**src/rtl/clock_div_n_if.sv**
```systemverilog
// -----------------------------------------------------------------------------
// clock_div_n_if
// Control/status bundle for the programmable clock divider.
//   inEnable   : run (1) / freeze (0) the divider
//   inSync     : synchronous phase restart
//   inDivide   : requested divide ratio N (0 and 1 are treated as 2)
//   outClock   : registered divided clock
//   outTick    : one-cycle strobe at the end of each period
//   outRise    : one-cycle strobe when outClock goes 0->1
//   outPeriod  : ratio currently in effect
// The master modport belongs to the controlling logic, the slave modport to
// the divider itself.
// -----------------------------------------------------------------------------
interface clock_div_n_if #(
  parameter int CNT_W = 16
);
  logic             inEnable;
  logic             inSync;
  logic [CNT_W-1:0] inDivide;
  logic             outClock;
  logic             outTick;
  logic             outRise;
  logic [CNT_W-1:0] outPeriod;

  modport master (
    output inEnable,
    output inSync,
    output inDivide,
    input  outClock,
    input  outTick,
    input  outRise,
    input  outPeriod
  );

  modport slave (
    input  inEnable,
    input  inSync,
    input  inDivide,
    output outClock,
    output outTick,
    output outRise,
    output outPeriod
  );
endinterface

```
**src/rtl/clock_div_n.sv**
```systemverilog
// -----------------------------------------------------------------------------
// clock_div_n
// Programmable integer clock divider / clock-enable generator.
//   clock50MHz : source clock, all logic on its rising edge
//   inReset    : synchronous active-high reset
//   bus        : clock_div_n_if slave (enable, sync, ratio in; divided clock,
//                end-of-period tick, rising strobe and active ratio out)
// The divided clock is high for floor(N/2) and low for ceil(N/2) cycles of
// each N-cycle period. A new ratio is only picked up on the wrap edge, so the
// running period always completes without a runt phase. Every output comes
// straight from a flop.
// -----------------------------------------------------------------------------
module clock_div_n #(
  parameter int CNT_W = 16
) (
  input  logic          clock50MHz,
  input  logic          inReset,
  clock_div_n_if.slave  bus
);

  // Ratios below 2 cannot form a high and a low phase, so they become 2.
  function automatic logic [CNT_W-1:0] clampRatio(input logic [CNT_W-1:0] ratio);
    if (ratio < CNT_W'(2)) begin
      return CNT_W'(2);
    end else begin
      return ratio;
    end
  endfunction

  logic [CNT_W-1:0] cntReg;
  logic [CNT_W-1:0] perReg;
  logic             clockReg;
  logic             tickReg;
  logic             riseReg;

  logic [CNT_W-1:0] cntNext;
  logic             wrapNext;
  logic             clockNext;

  // Next counter value and next divided-clock level for an enabled edge.
  always_comb begin
    cntNext   = cntReg + CNT_W'(1);
    wrapNext  = 1'b0;
    clockNext = 1'b0;
    if (cntReg == (perReg - CNT_W'(1))) begin
      cntNext  = CNT_W'(0);
      wrapNext = 1'b1;
    end else begin
      wrapNext = 1'b0;
    end
    // High phase is the last floor(per/2) counts of the period; uses the
    // ratio of the period that is still running.
    clockNext = (cntNext >= (perReg - (perReg >> 1)));
  end

  // Divider state: reset/sync restart, enabled advance, or freeze.
  always_ff @(posedge clock50MHz) begin
    if (inReset || bus.inSync) begin
      cntReg   <= CNT_W'(0);
      perReg   <= clampRatio(bus.inDivide);
      clockReg <= 1'b0;
      tickReg  <= 1'b0;
      riseReg  <= 1'b0;
    end else if (bus.inEnable) begin
      cntReg   <= cntNext;
      clockReg <= clockNext;
      tickReg  <= (cntNext == CNT_W'(0));
      riseReg  <= clockNext & ~clockReg;
      if (wrapNext) begin
        perReg <= clampRatio(bus.inDivide);
      end else begin
        perReg <= perReg;
      end
    end else begin
      // Frozen: phase and ratio hold, strobes are suppressed.
      cntReg   <= cntReg;
      perReg   <= perReg;
      clockReg <= clockReg;
      tickReg  <= 1'b0;
      riseReg  <= 1'b0;
    end
  end

  assign bus.outClock  = clockReg;
  assign bus.outTick   = tickReg;
  assign bus.outRise   = riseReg;
  assign bus.outPeriod = perReg;

endmodule

```
**src/flat_wrapper.sv**
```systemverilog
// flat-port wrapper written by rule: the top's interface ports become plain ports
module clock_div_n_flat 
#(
  parameter int CNT_W = 16
)
  (clock50MHz, inReset, bus_inEnable, bus_inSync, bus_inDivide, bus_outClock, bus_outTick, bus_outRise, bus_outPeriod);
  clock_div_n_if #(.CNT_W(CNT_W)) bus_i ();
  input  logic clock50MHz;
  input  logic inReset;
  input wire logic [$bits(bus_i.inEnable)-1:0] bus_inEnable;
  input wire logic [$bits(bus_i.inSync)-1:0] bus_inSync;
  input wire logic [$bits(bus_i.inDivide)-1:0] bus_inDivide;
  output wire logic [$bits(bus_i.outClock)-1:0] bus_outClock;
  output wire logic [$bits(bus_i.outTick)-1:0] bus_outTick;
  output wire logic [$bits(bus_i.outRise)-1:0] bus_outRise;
  output wire logic [$bits(bus_i.outPeriod)-1:0] bus_outPeriod;
  assign bus_i.inEnable = bus_inEnable;
  assign bus_i.inSync = bus_inSync;
  assign bus_i.inDivide = bus_inDivide;
  assign bus_outClock = bus_i.outClock;
  assign bus_outTick = bus_i.outTick;
  assign bus_outRise = bus_i.outRise;
  assign bus_outPeriod = bus_i.outPeriod;
  clock_div_n #(.CNT_W(CNT_W)) u_core (.clock50MHz(clock50MHz), .inReset(inReset), .bus(bus_i));
endmodule
```
**config.mk**
```make
export PLATFORM = asap7
export DESIGN_NAME = clock_div_n_flat
export DESIGN_NICKNAME = d
export VERILOG_FILES = /design/src/rtl/clock_div_n_if.sv /design/src/rtl/clock_div_n.sv /design/src/flat_wrapper.sv
export SDC_FILE = /design/constraint.sdc
export NUM_CORES = 1
export LEC_CHECK = 0
export ABC_CLOCK_PERIOD_IN_PS = 420
export BUFFER_PORTS_ARGS = -buffer_cell BUFx2_ASAP7_75t_R
export CAP_MARGIN = 20
export CELL_PAD_IN_SITES_DETAIL_PLACEMENT = 1
export CELL_PAD_IN_SITES_GLOBAL_PLACEMENT = 1
export CORE_MARGIN = 3
export CORE_UTILIZATION = 42
export CORNER = BC
export DETAILED_ROUTE_END_ITERATION = 6
export PLACE_DENSITY = 0.79
export SYNTH_ARGS = -nofsm -noshare
export SYNTH_HDL_FRONTEND = slang
export SYNTH_SLANG_ARGS = --single-unit
```
**constraint.sdc**
```tcl
# times in ps, capacitances in fF
create_clock -name clock50MHz -period 420 [get_ports clock50MHz]
set_input_delay 126 -clock clock50MHz [delete_from_list [all_inputs] [get_ports clock50MHz]]
set_output_delay 126 -clock clock50MHz [all_outputs]
set_load 0.5 [all_outputs]
```
After elaboration in Yosys (flattened, before gate mapping)
Index checks and enable logic that the tools add are counted.
{"block": "totals", "output_inout_bits": 19, "regBits": 35}
{"block": "op_classes", "add_sub_neg": 3, "magnitude_cmp": 2, "reduce_logical": 6, "eq_ne": 1, "n_mux": 6, "n_bitwise": 3}
{"operator": "$mux 16", "n": 5}
{"operator": "$add 16x1->16 const B", "n": 1}
{"operator": "$eq 16x16->1", "n": 1}
{"operator": "$ge 16x16->1", "n": 1}
{"operator": "$logic_not 16->1", "n": 1}
{"operator": "$lt 16x2->1 const B", "n": 1}
{"operator": "$sub 16x1->16 const B", "n": 1}
{"operator": "$sub 16x15->16", "n": 1}
{"operator": "$reduce_bool 2->1", "n": 2}
{"operator": "$not 1->1", "n": 2}
{"operator": "$reduce_and 2->1", "n": 1}
{"operator": "$reduce_or 2->1", "n": 1}
{"operator": "$and 1x1->1", "n": 1}
{"operator": "$logic_or 1x1->1", "n": 1}
{"operator": "$mux 1", "n": 1}

Logic depth before layout (Yosys ltp)
Gate-level depths: netlist of run 1.
{"block": "depth", "word_depth": 6, "depth_mapped": 15, "ltp_nobuf": 11}

Worst setup path after synthesis of run 1
No wires, ideal clock.
{"block": "synth_path", "kind": "register to register", "from": "register u_core.perReg[4] (netlist: u_core.bus.outPeriod[4])", "to": "register u_core.clockReg (netlist: u_core.bus.outClock)", "slack_ps": 70.0, "stages_incl_launch_ff": 15, "synth_period_minus_slack_ps": 350.0, "required_ps": 411.6, "arrival_ps": 341.6, "setup_time_ps": 8.4, "cell_sequence": "DFFHQNx1 BUFx6f AND5x2 BUFx6f AND5x1 XNOR2x2 AO21x1 OR5x1 BUFx3 OA211x2 OA211x2 OA211x2 OA211x2 OA22x2 OA31x2"}
{"block": "synth_between", "elab_chain_len": 4}
{"item": "from (decl)", "line": "clock_div_n.sv:31", "text": "logic [CNT_W-1:0] perReg;"}
{"item": "from (signal assigned)", "line": "clock_div_n.sv:60", "text": "perReg <= clampRatio(bus.inDivide);"}
{"item": "from (signal assigned)", "line": "clock_div_n.sv:70", "text": "perReg <= clampRatio(bus.inDivide);"}
{"item": "from (signal assigned)", "line": "clock_div_n.sv:72", "text": "perReg <= perReg;"}
{"item": "$sub 16x1->16", "line": "clock_div_n.sv:45", "text": "if (cntReg == (perReg - CNT_W'(1))) begin"}
{"item": "$eq 16x16->1", "line": "clock_div_n.sv:45"}
{"item": "$mux 16", "line": "clock_div_n.sv:45"}
{"item": "$ge 16x16->1 (*)", "line": "clock_div_n.sv:53", "text": "clockNext = (cntNext >= (perReg - (perReg >> 1)));"}
{"item": "to (signal assigned)", "line": "clock_div_n.sv:66", "text": "clockReg <= clockNext;"}
{"item": "to (signal assigned)", "line": "clock_div_n.sv:78", "text": "clockReg <= clockReg;"}
{"item": "to (decl)", "line": "clock_div_n.sv:32", "text": "logic clockReg;"}
Mark *: on every way between the ends. The rest lies on a longest branch, timed or not.
A chain may end at the register's enable or synchronous reset.

Worst setup path in the final report of run 1
{"block": "layout_path", "from": "register u_core.perReg[0] (netlist: u_core.bus.outPeriod[0])", "to": "register u_core.riseReg (netlist: u_core.bus.outRise)"}
{"block": "layout_between", "elab_chain_len": 5}
{"item": "$sub 16x1->16", "line": "clock_div_n.sv:45"}
{"item": "$eq 16x16->1", "line": "clock_div_n.sv:45"}
{"item": "$mux 16", "line": "clock_div_n.sv:45"}
{"item": "$ge 16x16->1 (*)", "line": "clock_div_n.sv:53"}
{"item": "$and 1x1->1 (*)", "line": "clock_div_n.sv:68", "text": "riseReg <= clockNext & ~clockReg;"}
{"item": "to (signal assigned)", "line": "clock_div_n.sv:68"}
{"item": "to (decl)", "line": "clock_div_n.sv:34", "text": "logic riseReg;"}
Marked as above.

==> results.md, run 1 <==
* Run status: completed
* Count of synthesis-stage warnings from yosys at 1
* Count of final hold-check violations at 0
* Count of antenna diodes in the layout at 0
* Clock-pin slew of the registers on the worst-case setup and hold paths at 19 ps
* Routed vias at approximately 3900
* Fraction of registers with async set/reset at 0%
* Tightest Hold Check Type: reg -> reg
* Buffers on Ports at 38
* Area used by multi-input combinational logic at between 30 and 40 sq um
* Area added between synthesis and finish at 8.63%
* Number of cells traversed by the worst register-to-register path at 12
* Final Wtd Congestion at 0.553
* Nets at between 400 and 500
* Register area share after synthesis at 20.1%
* Upper clock frequency limit at 2620 MHz
* Maximum capacitance violations at 0
* Sum of routed wire length over all layers at 1150 microns
* Total iterations of the first detailed-routing run at 3
* Total gr overflow at 0
* H-tree depth reported by CTS at 2
* I/O pin cnt at 39
* Highest fanout seen on the critical path at 34
* Average wire per cell in the routed design at 2.13 microns
* Number of nets in the synthesized netlist at 462
* Buffers inserted during post-CTS setup optimization at 0
* Final total negative setup slack at 0 ps
* Overall global routing resource usage at under 10%
* Post-synthesis adder-cell area fraction at less than 1%
* CTS tree: built
* Starting Density at 44.1%
* Part of the cycle the worst path needs at 91.0%
* Reg-to-reg critical path startpoint: u_core.bus.outPeriod[0]$_SDFFCE_PN0P_
* HPWL after detailed placement at 909 microns
* Maximum number of pins on one net before global-route repair at 35
* Synthesized-area fraction occupied by ao, oa, aoi and oai cells at a little under a quarter
* CTS Root Cell: BUFx4_ASAP7_75t_R
* RR Endpoint: u_core.bus.outRise$_SDFF_PP0_
* Worst-case headroom to the max-slew limit at 75.3%
* Latest clock arrival within the worst-skew pair at 44 ps
* Global-route wire length before repair at 1790 microns
* Post-synth design cell area at 50.9 sq um
* Number of instances in the synthesized netlist at 442
* Xor/xnor share of the synthesized area at 16.7%
* Final critical-path required period at 382 ps
* Via count of the first global-routing pass at 3674
* Post-synthesis area per instance at approximately 0.12 sq um
* Per-cell via count in the routed design at 7.15
* Maximum clock path buffer count at 2
* Worst EP required at 464 ps
* Area enclosed by the die boundary at 289 sq um
* Worst VDD drop at 1.89 mV
* Type of element capturing the critical path: flop
* Unique cell type count in the Yosys netlist at 31
* Layout Skew at 3.42 ps
* Dominant combinational cell family by area after synthesis: simple AND/OR/NAND/NOR gates
* Worst setup endpoint: u_core.bus.outRise$_SDFF_PP0_
* Routed Antenna Nets at 0
* Final number of setup-violating endpoints at 0
* Worst-margin pin slew at between 70 and 80 ps
* Nature of the critical path startpoint: flop
* Number of gates resized after cts at 0
* Hold Buf Count CTS at 0
* Post-route DRC at 0
* Die outline width at 17.0 microns
* Cell leakage power at 36.9 nW
* Flip-flop and latch area at between 10 and 15 sq um
* Die outline height at between 15 and 20 microns
* Seq cells post-synth at 35
* Data arrival time of the critical path at 426 ps
* Startpoint of the most critical setup path: u_core.bus.outPeriod[0]$_SDFFCE_PN0P_
* Total number of placement rows at 39
* P per Cell Area at 6650 nW/um^2
* Fill cell count at 799
* Unrepaired setup endpoints after global routing: false
* Starting DRC count in detailed routing at 44
* Most frequently used flop master after synthesis: DFFHQNx1_ASAP7_75t_R
* Overall power after layout at 368 uW
* Placeable core region at 115 sq um
* Register-to-register path setup slack at 38 ps
* Simple-gate share of the synthesized area at a little under a third
* Kind of critical path: reg -> reg
* Number of buffers inserted during clock tree synthesis at 5
* CTS sink cnt at 35
* Share of cells above drive strength 1 at 40.7%
* Number of slew-limit violations in the final report at 0
per-layer routing:
metal / routed length, microns / share of wire (%) / track usage, %
M7: 0 / 0 / 0
M6: 0 / 0 / 0
M5: 29 / 2.5 / 1.19
M4: 115 / 10 / 2.58
M3: 570 / 49 / 9.75
M2: 438 / 38 / 9.56
worst max-delay path, cell delays in order, from the launching register on:
cell                  delay, ps
DFFHQNx1_ASAP7_75t_R         55
AND5x2_ASAP7_75t_R           42
AND4x1_ASAP7_75t_R           28
XNOR2x2_ASAP7_75t_R          27
OR3x1_ASAP7_75t_R            21
OR5x1_ASAP7_75t_R            33
BUFx6f_ASAP7_75t_R           21
OA211x2_ASAP7_75t_R          40
OA211x2_ASAP7_75t_R          22
OA211x2_ASAP7_75t_R          22
OA211x2_ASAP7_75t_R          22
OA22x2_ASAP7_75t_R           19
OA21x2_ASAP7_75t_R           17
final cells by class:
cell class / count / area share, %
clock inverters: 1 / 0.132
repair buffers: 55 / 7.91
inverters: 39 / 3.09
well taps: 78 / 4.12
flip-flops and latches: 35 / 18.5
multi-input cells: 327 / 64.7
clock buffers: 7 / 1.56
metrics by stage:
step / area, sq um / cells / utilization (%) / worst slack, ps / hold WS, ps
after floorplan: 50.9 / 442 / - / 70.0 / 47.0
after global placement: 54.3 / 534 / 47.1 / 48.7 / 48.3
after detailed placement: 54.3 / 534 / 47.1 / 44.3 / 49.1
after CTS: 55.3 / 542 / 47.9 / 48.0 / 49.6
after global routing: 55.3 / 542 / 47.9 / 34.9 / 50.7
final: 55.3 / 542 / 47.9 / 37.8 / 49.2
logic make-up (layout without fill, tap and decap cells):
family	Yosys count	in the layout
AOI/OAI and AO/OA	111	111
adders and majority gates	1	1
xor gates and xnor gates	53	53
and+or+nand+nor	162	162
buffers and inverters	80	102
DFF	35	35
how the worst min path moves through the flow:
| stage | start | to | slack (ps) | cells past startpoint |
|---|---|---|---|---|
| finish | u_core.bus.outClock$_SDFFE_PP0P_ | u_core.bus.outRise$_SDFF_PP0_ | 49 | 2 |
| global route | u_core.bus.outClock$_SDFFE_PP0P_ | u_core.bus.outRise$_SDFF_PP0_ | 51 | 2 |
| floorplan | u_core.bus.outClock$_SDFFE_PP0P_ | u_core.bus.outRise$_SDFF_PP0_ | 47 | 2 |
| detailed placement | u_core.bus.outClock$_SDFFE_PP0P_ | u_core.bus.outRise$_SDFF_PP0_ | 49 | 2 |
| global placement | u_core.bus.outClock$_SDFFE_PP0P_ | u_core.bus.outRise$_SDFF_PP0_ | 48 | 2 |
| CTS | u_core.bus.outClock$_SDFFE_PP0P_ | u_core.bus.outRise$_SDFF_PP0_ | 50 | 2 |
cells in the mapped netlist, types with 6 or more instances:
cell type	number	area [sq um]
NAND2x1_ASAP7_75t_R	7	0.612
AND3x1_ASAP7_75t_R	25	2.19
XOR2x2_ASAP7_75t_R	19	3.05
AO32x1_ASAP7_75t_R	8	0.933
DFFHQNx1_ASAP7_75t_R	35	10.2
OR3x1_ASAP7_75t_R	19	1.66
OAI21x1_ASAP7_75t_R	13	1.52
AO21x1_ASAP7_75t_R	41	3.59
INVx1_ASAP7_75t_R	39	1.71
NOR2x1_ASAP7_75t_R	34	2.97
AND2x2_ASAP7_75t_R	24	2.10
OR2x2_ASAP7_75t_R	9	0.787
OR4x1_ASAP7_75t_R	9	0.919
AO22x1_ASAP7_75t_R	6	0.787
XNOR2x2_ASAP7_75t_R	34	5.45
OA211x2_ASAP7_75t_R	10	1.17
AND4x1_ASAP7_75t_R	19	1.94
OR5x1_ASAP7_75t_R	7	0.816
OA21x2_ASAP7_75t_R	24	2.45
BUFx2_ASAP7_75t_R	35	2.55
report_power, final:
part | switching (mW) | internal (mW)
sequential | 0.00972 | 0.130
clock | 0.0478 | 0.0515
combinational | 0.0576 | 0.0707
total | 0.115 | 0.252
placed cells by master (no fill, tap or decap), types with 19 or more instances in the layout:
master,n
AND2x2_ASAP7_75t_R,24
AND4x1_ASAP7_75t_R,19
INVx1_ASAP7_75t_R,39
AO21x1_ASAP7_75t_R,41
NOR2x1_ASAP7_75t_R,34
XOR2x2_ASAP7_75t_R,19
OA21x2_ASAP7_75t_R,24
DFFHQNx1_ASAP7_75t_R,35
OR3x1_ASAP7_75t_R,19
XNOR2x2_ASAP7_75t_R,34
BUFx2_ASAP7_75t_R,38
AND3x1_ASAP7_75t_R,25
flip-flops by register name, indices dropped and copies added (netlist names):
name                  flops
u_core.cntReg            16
u_core.bus.outRise        1
u_core.bus.outPeriod     16
u_core.bus.outClock       1
u_core.bus.outTick        1
Note: power is estimated with default switching activity, not from simulation.
==> run 2: changes to the inputs <==
--- a/config.mk
+++ b/config.mk
@@ -6,15 +6,13 @@
 export NUM_CORES = 1
 export LEC_CHECK = 0
 export ABC_CLOCK_PERIOD_IN_PS = 420
-export BUFFER_PORTS_ARGS = -buffer_cell BUFx2_ASAP7_75t_R
 export CAP_MARGIN = 20
-export CELL_PAD_IN_SITES_DETAIL_PLACEMENT = 1
-export CELL_PAD_IN_SITES_GLOBAL_PLACEMENT = 1
 export CORE_MARGIN = 3
 export CORE_UTILIZATION = 42
 export CORNER = BC
 export DETAILED_ROUTE_END_ITERATION = 6
-export PLACE_DENSITY = 0.79
+export DONT_BUFFER_PORTS = 1
+export PLACE_DENSITY = 0.63
 export SYNTH_ARGS = -nofsm -noshare
 export SYNTH_HDL_FRONTEND = slang
 export SYNTH_SLANG_ARGS = --single-unit
==> run 2 against run 1 <==
- highest routed layer unchanged
- sequential share of layout area rose by 1.1 points
- core utilization shrank 2.6 points
- critical path depth unchanged
- hold slack gained 0.37 ps
- flip-flop and latch count is the same
- largest power group unchanged
- combinational power decreased by 10%
- final area fell by 5.4%
- global-route usage down 0.42 points
- non-clock buffer count is 40 lower
- clock power fell by 0.9%
- register-to-register slack hardly changed
- critical endpoint unchanged
==> results.md, run 2 (synthesized netlist as in run 1, its figures left out) <==
* Run status: completed
* Highest-delay cell along the critical path: DFFHQNx1_ASAP7_75t_R
* Count of final hold-check violations at 0
* Most frequent cells in the layout: AO21x1_ASAP7_75t_R, INVx1_ASAP7_75t_R, DFFHQNx1_ASAP7_75t_R
* Die outline height at ~17 microns
* Tightest Hold Check Type: reg -> reg
* Total number of placement rows at 39
* Nets at 443
* Die outline width at 17.0 microns
* Startpoint of the most critical setup path: u_core.bus.outPeriod[7]$_SDFFCE_PN0P_
* Total gr overflow at 0
* Per-cell via count in the routed design at roughly 7.3
* CTS sink cnt at 35
* Highest fanout seen on the critical path at 27
* Global-route wire length before repair at 1630 microns
* Maximum clock path buffer count at 2
* Worst EP required at 463 ps
* Post-route DRC at 0
* Area enclosed by the die boundary at 289 sq um
* Chain of cells forming the critical path: AND4x1 -> AND4x1 -> XNOR2x2 -> OR3x1 -> OR5x1 -> BUFx3 -> AO32x1 -> OR2x2 -> AO21x1 -> OA211x2 -> OA22x2 -> OA21x2
* Worst-case hold slack at roughly 50 ps
* Worst-case headroom to the max-slew limit at 65.9%
* Register-to-register path setup slack at 37 ps
* RR Endpoint: u_core.bus.outRise$_SDFF_PP0_
* Via count of the first global-routing pass at around 3200
* Number of slew-limit violations in the final report at 0
* Routed vias at 3654
* Data arrival time of the critical path at 425 ps
* Part of the cycle the worst path needs at 91.1%
* Buffers on Ports at 0
* Count of antenna diodes in the layout at 0
* P per Cell Area at 6760 nW/um^2
* Starting DRC count in detailed routing at 107
* Share of cells above drive strength 1 at 35.1%
* Latest clock arrival within the worst-skew pair at 43 ps
* Total iterations of the first detailed-routing run at 3
* HPWL after detailed placement at approximately 830 microns
* Final number of setup-violating endpoints at 0
* Cell leakage power at 34.9 nW
* Number of cells traversed by the worst register-to-register path at 12
* Type of element capturing the critical path: flop
* H-tree depth reported by CTS at 2
* Reg-to-reg critical path startpoint: u_core.bus.outPeriod[7]$_SDFFCE_PN0P_
* Hold Buf Count CTS at 0
* Maximum number of pins on one net before global-route repair at 32
* Final critical-path required period at 383 ps
* Most common cell after layout, fill and taps aside: AO21x1_ASAP7_75t_R
* Starting Density at 44.1%
* Worst VDD drop at 2.00 mV
* Clock-pin slew of the registers on the worst-case setup and hold paths at 18 ps
* Sum of routed wire length over all layers at 1050 microns
* Final std cell area, no fill at 52.3 sq um
* Delay of the slowest cell on the worst path at around 64 ps
* Routed Antenna Nets at 0
* Final total negative setup slack at 0 ps
* CTS tree: built
* Number of gates resized after cts at 0
* Maximum capacitance violations at 0
* Buffers inserted during post-CTS setup optimization at 0
* Kind of critical path: reg -> reg
* Total cell area at the placement stage at ~50 sq um
* Cell mode on critical path: AND4x1_ASAP7_75t_R
* Final Wtd Congestion at ~0.53
* Critical path depth at 12
* Area added between synthesis and finish at 2.72%
* CTS Root Cell: BUFx4_ASAP7_75t_R
* Overall global routing resource usage at around 4.3%
* Worst setup endpoint: u_core.bus.outRise$_SDFF_PP0_
* Placeable core region at around 120 sq um
* Number of buffers inserted during clock tree synthesis at 5
* Upper clock frequency limit at 2610 MHz
* Average wire per cell in the routed design at 2.09 microns
* Top Family by Delay on Critical Path: simple AND/OR/NAND/NOR gates
* Layout Skew at 2.57 ps
* Count of buffer and inverter cells on the critical path at 1
* Unrepaired setup endpoints after global routing: false
* Nature of the critical path startpoint: flop
* I/O pin cnt at 39
* Worst-margin pin slew at about 110 ps
run 2: worst min path at each step:
stage                                          start                             to  slack [ps]  depth (start not counted)
floorplan           u_core.bus.outClock$_SDFFE_PP0P_  u_core.bus.outRise$_SDFF_PP0_          47                          2
global placement    u_core.bus.outClock$_SDFFE_PP0P_  u_core.bus.outRise$_SDFF_PP0_          48                          2
detailed placement  u_core.bus.outClock$_SDFFE_PP0P_  u_core.bus.outRise$_SDFF_PP0_          48                          2
CTS                 u_core.bus.outClock$_SDFFE_PP0P_  u_core.bus.outRise$_SDFF_PP0_          49                          2
global route        u_core.bus.outClock$_SDFFE_PP0P_  u_core.bus.outRise$_SDFF_PP0_          51                          2
finish              u_core.bus.outClock$_SDFFE_PP0P_  u_core.bus.outRise$_SDFF_PP0_          50                          2
run 2: metal layers:
layer / global-route usage [%] / routed length (microns)
M7: 0 / 0
M6: 0 / 0
M5: 1.11 / 30
M4: 2.70 / 116
M3: 8.16 / 483
M2: 9.24 / 417
run 2: final cells by class:
class                           count  area (sq um)
Fill cell                         605          63.2
Multi-Input combinational cell    327          35.8
Sequential cell                    35          10.2
Tap cell                           78          2.27
Inverter                           39          1.71
Timing Repair Buffer               15          1.37
Clock buffer                        7         0.860
Clock inverter                      1        0.0729
run 2: tightest hold or removal path, stage by stage, from the launching register on:
cell                  delay, ps
DFFHQNx1_ASAP7_75t_R         38
AND3x1_ASAP7_75t_R           14
OA21x2_ASAP7_75t_R           11
run 2: per-stage QoR:
step | utilization (%) | std cells | worst slack [ps] | power [mW]
floorplan | - | 442 | 70.0 | 0.252
global placement | 44.5 | 494 | 43.1 | 0.259
detailed placement | 44.5 | 494 | 38.4 | 0.260
CTS | 45.3 | 502 | 41.6 | 0.355
global route | 45.3 | 502 | 29.2 | 0.364
finish | 45.3 | 502 | 37.3 | 0.353
run 2: power breakdown:
group	internal, mW	switching (mW)	leakage (nW)
clock network	0.0515	0.0468	0.745
registers	0.130	0.00900	5.58
logic	0.0632	0.0522	28.6
total	0.245	0.108	34.9
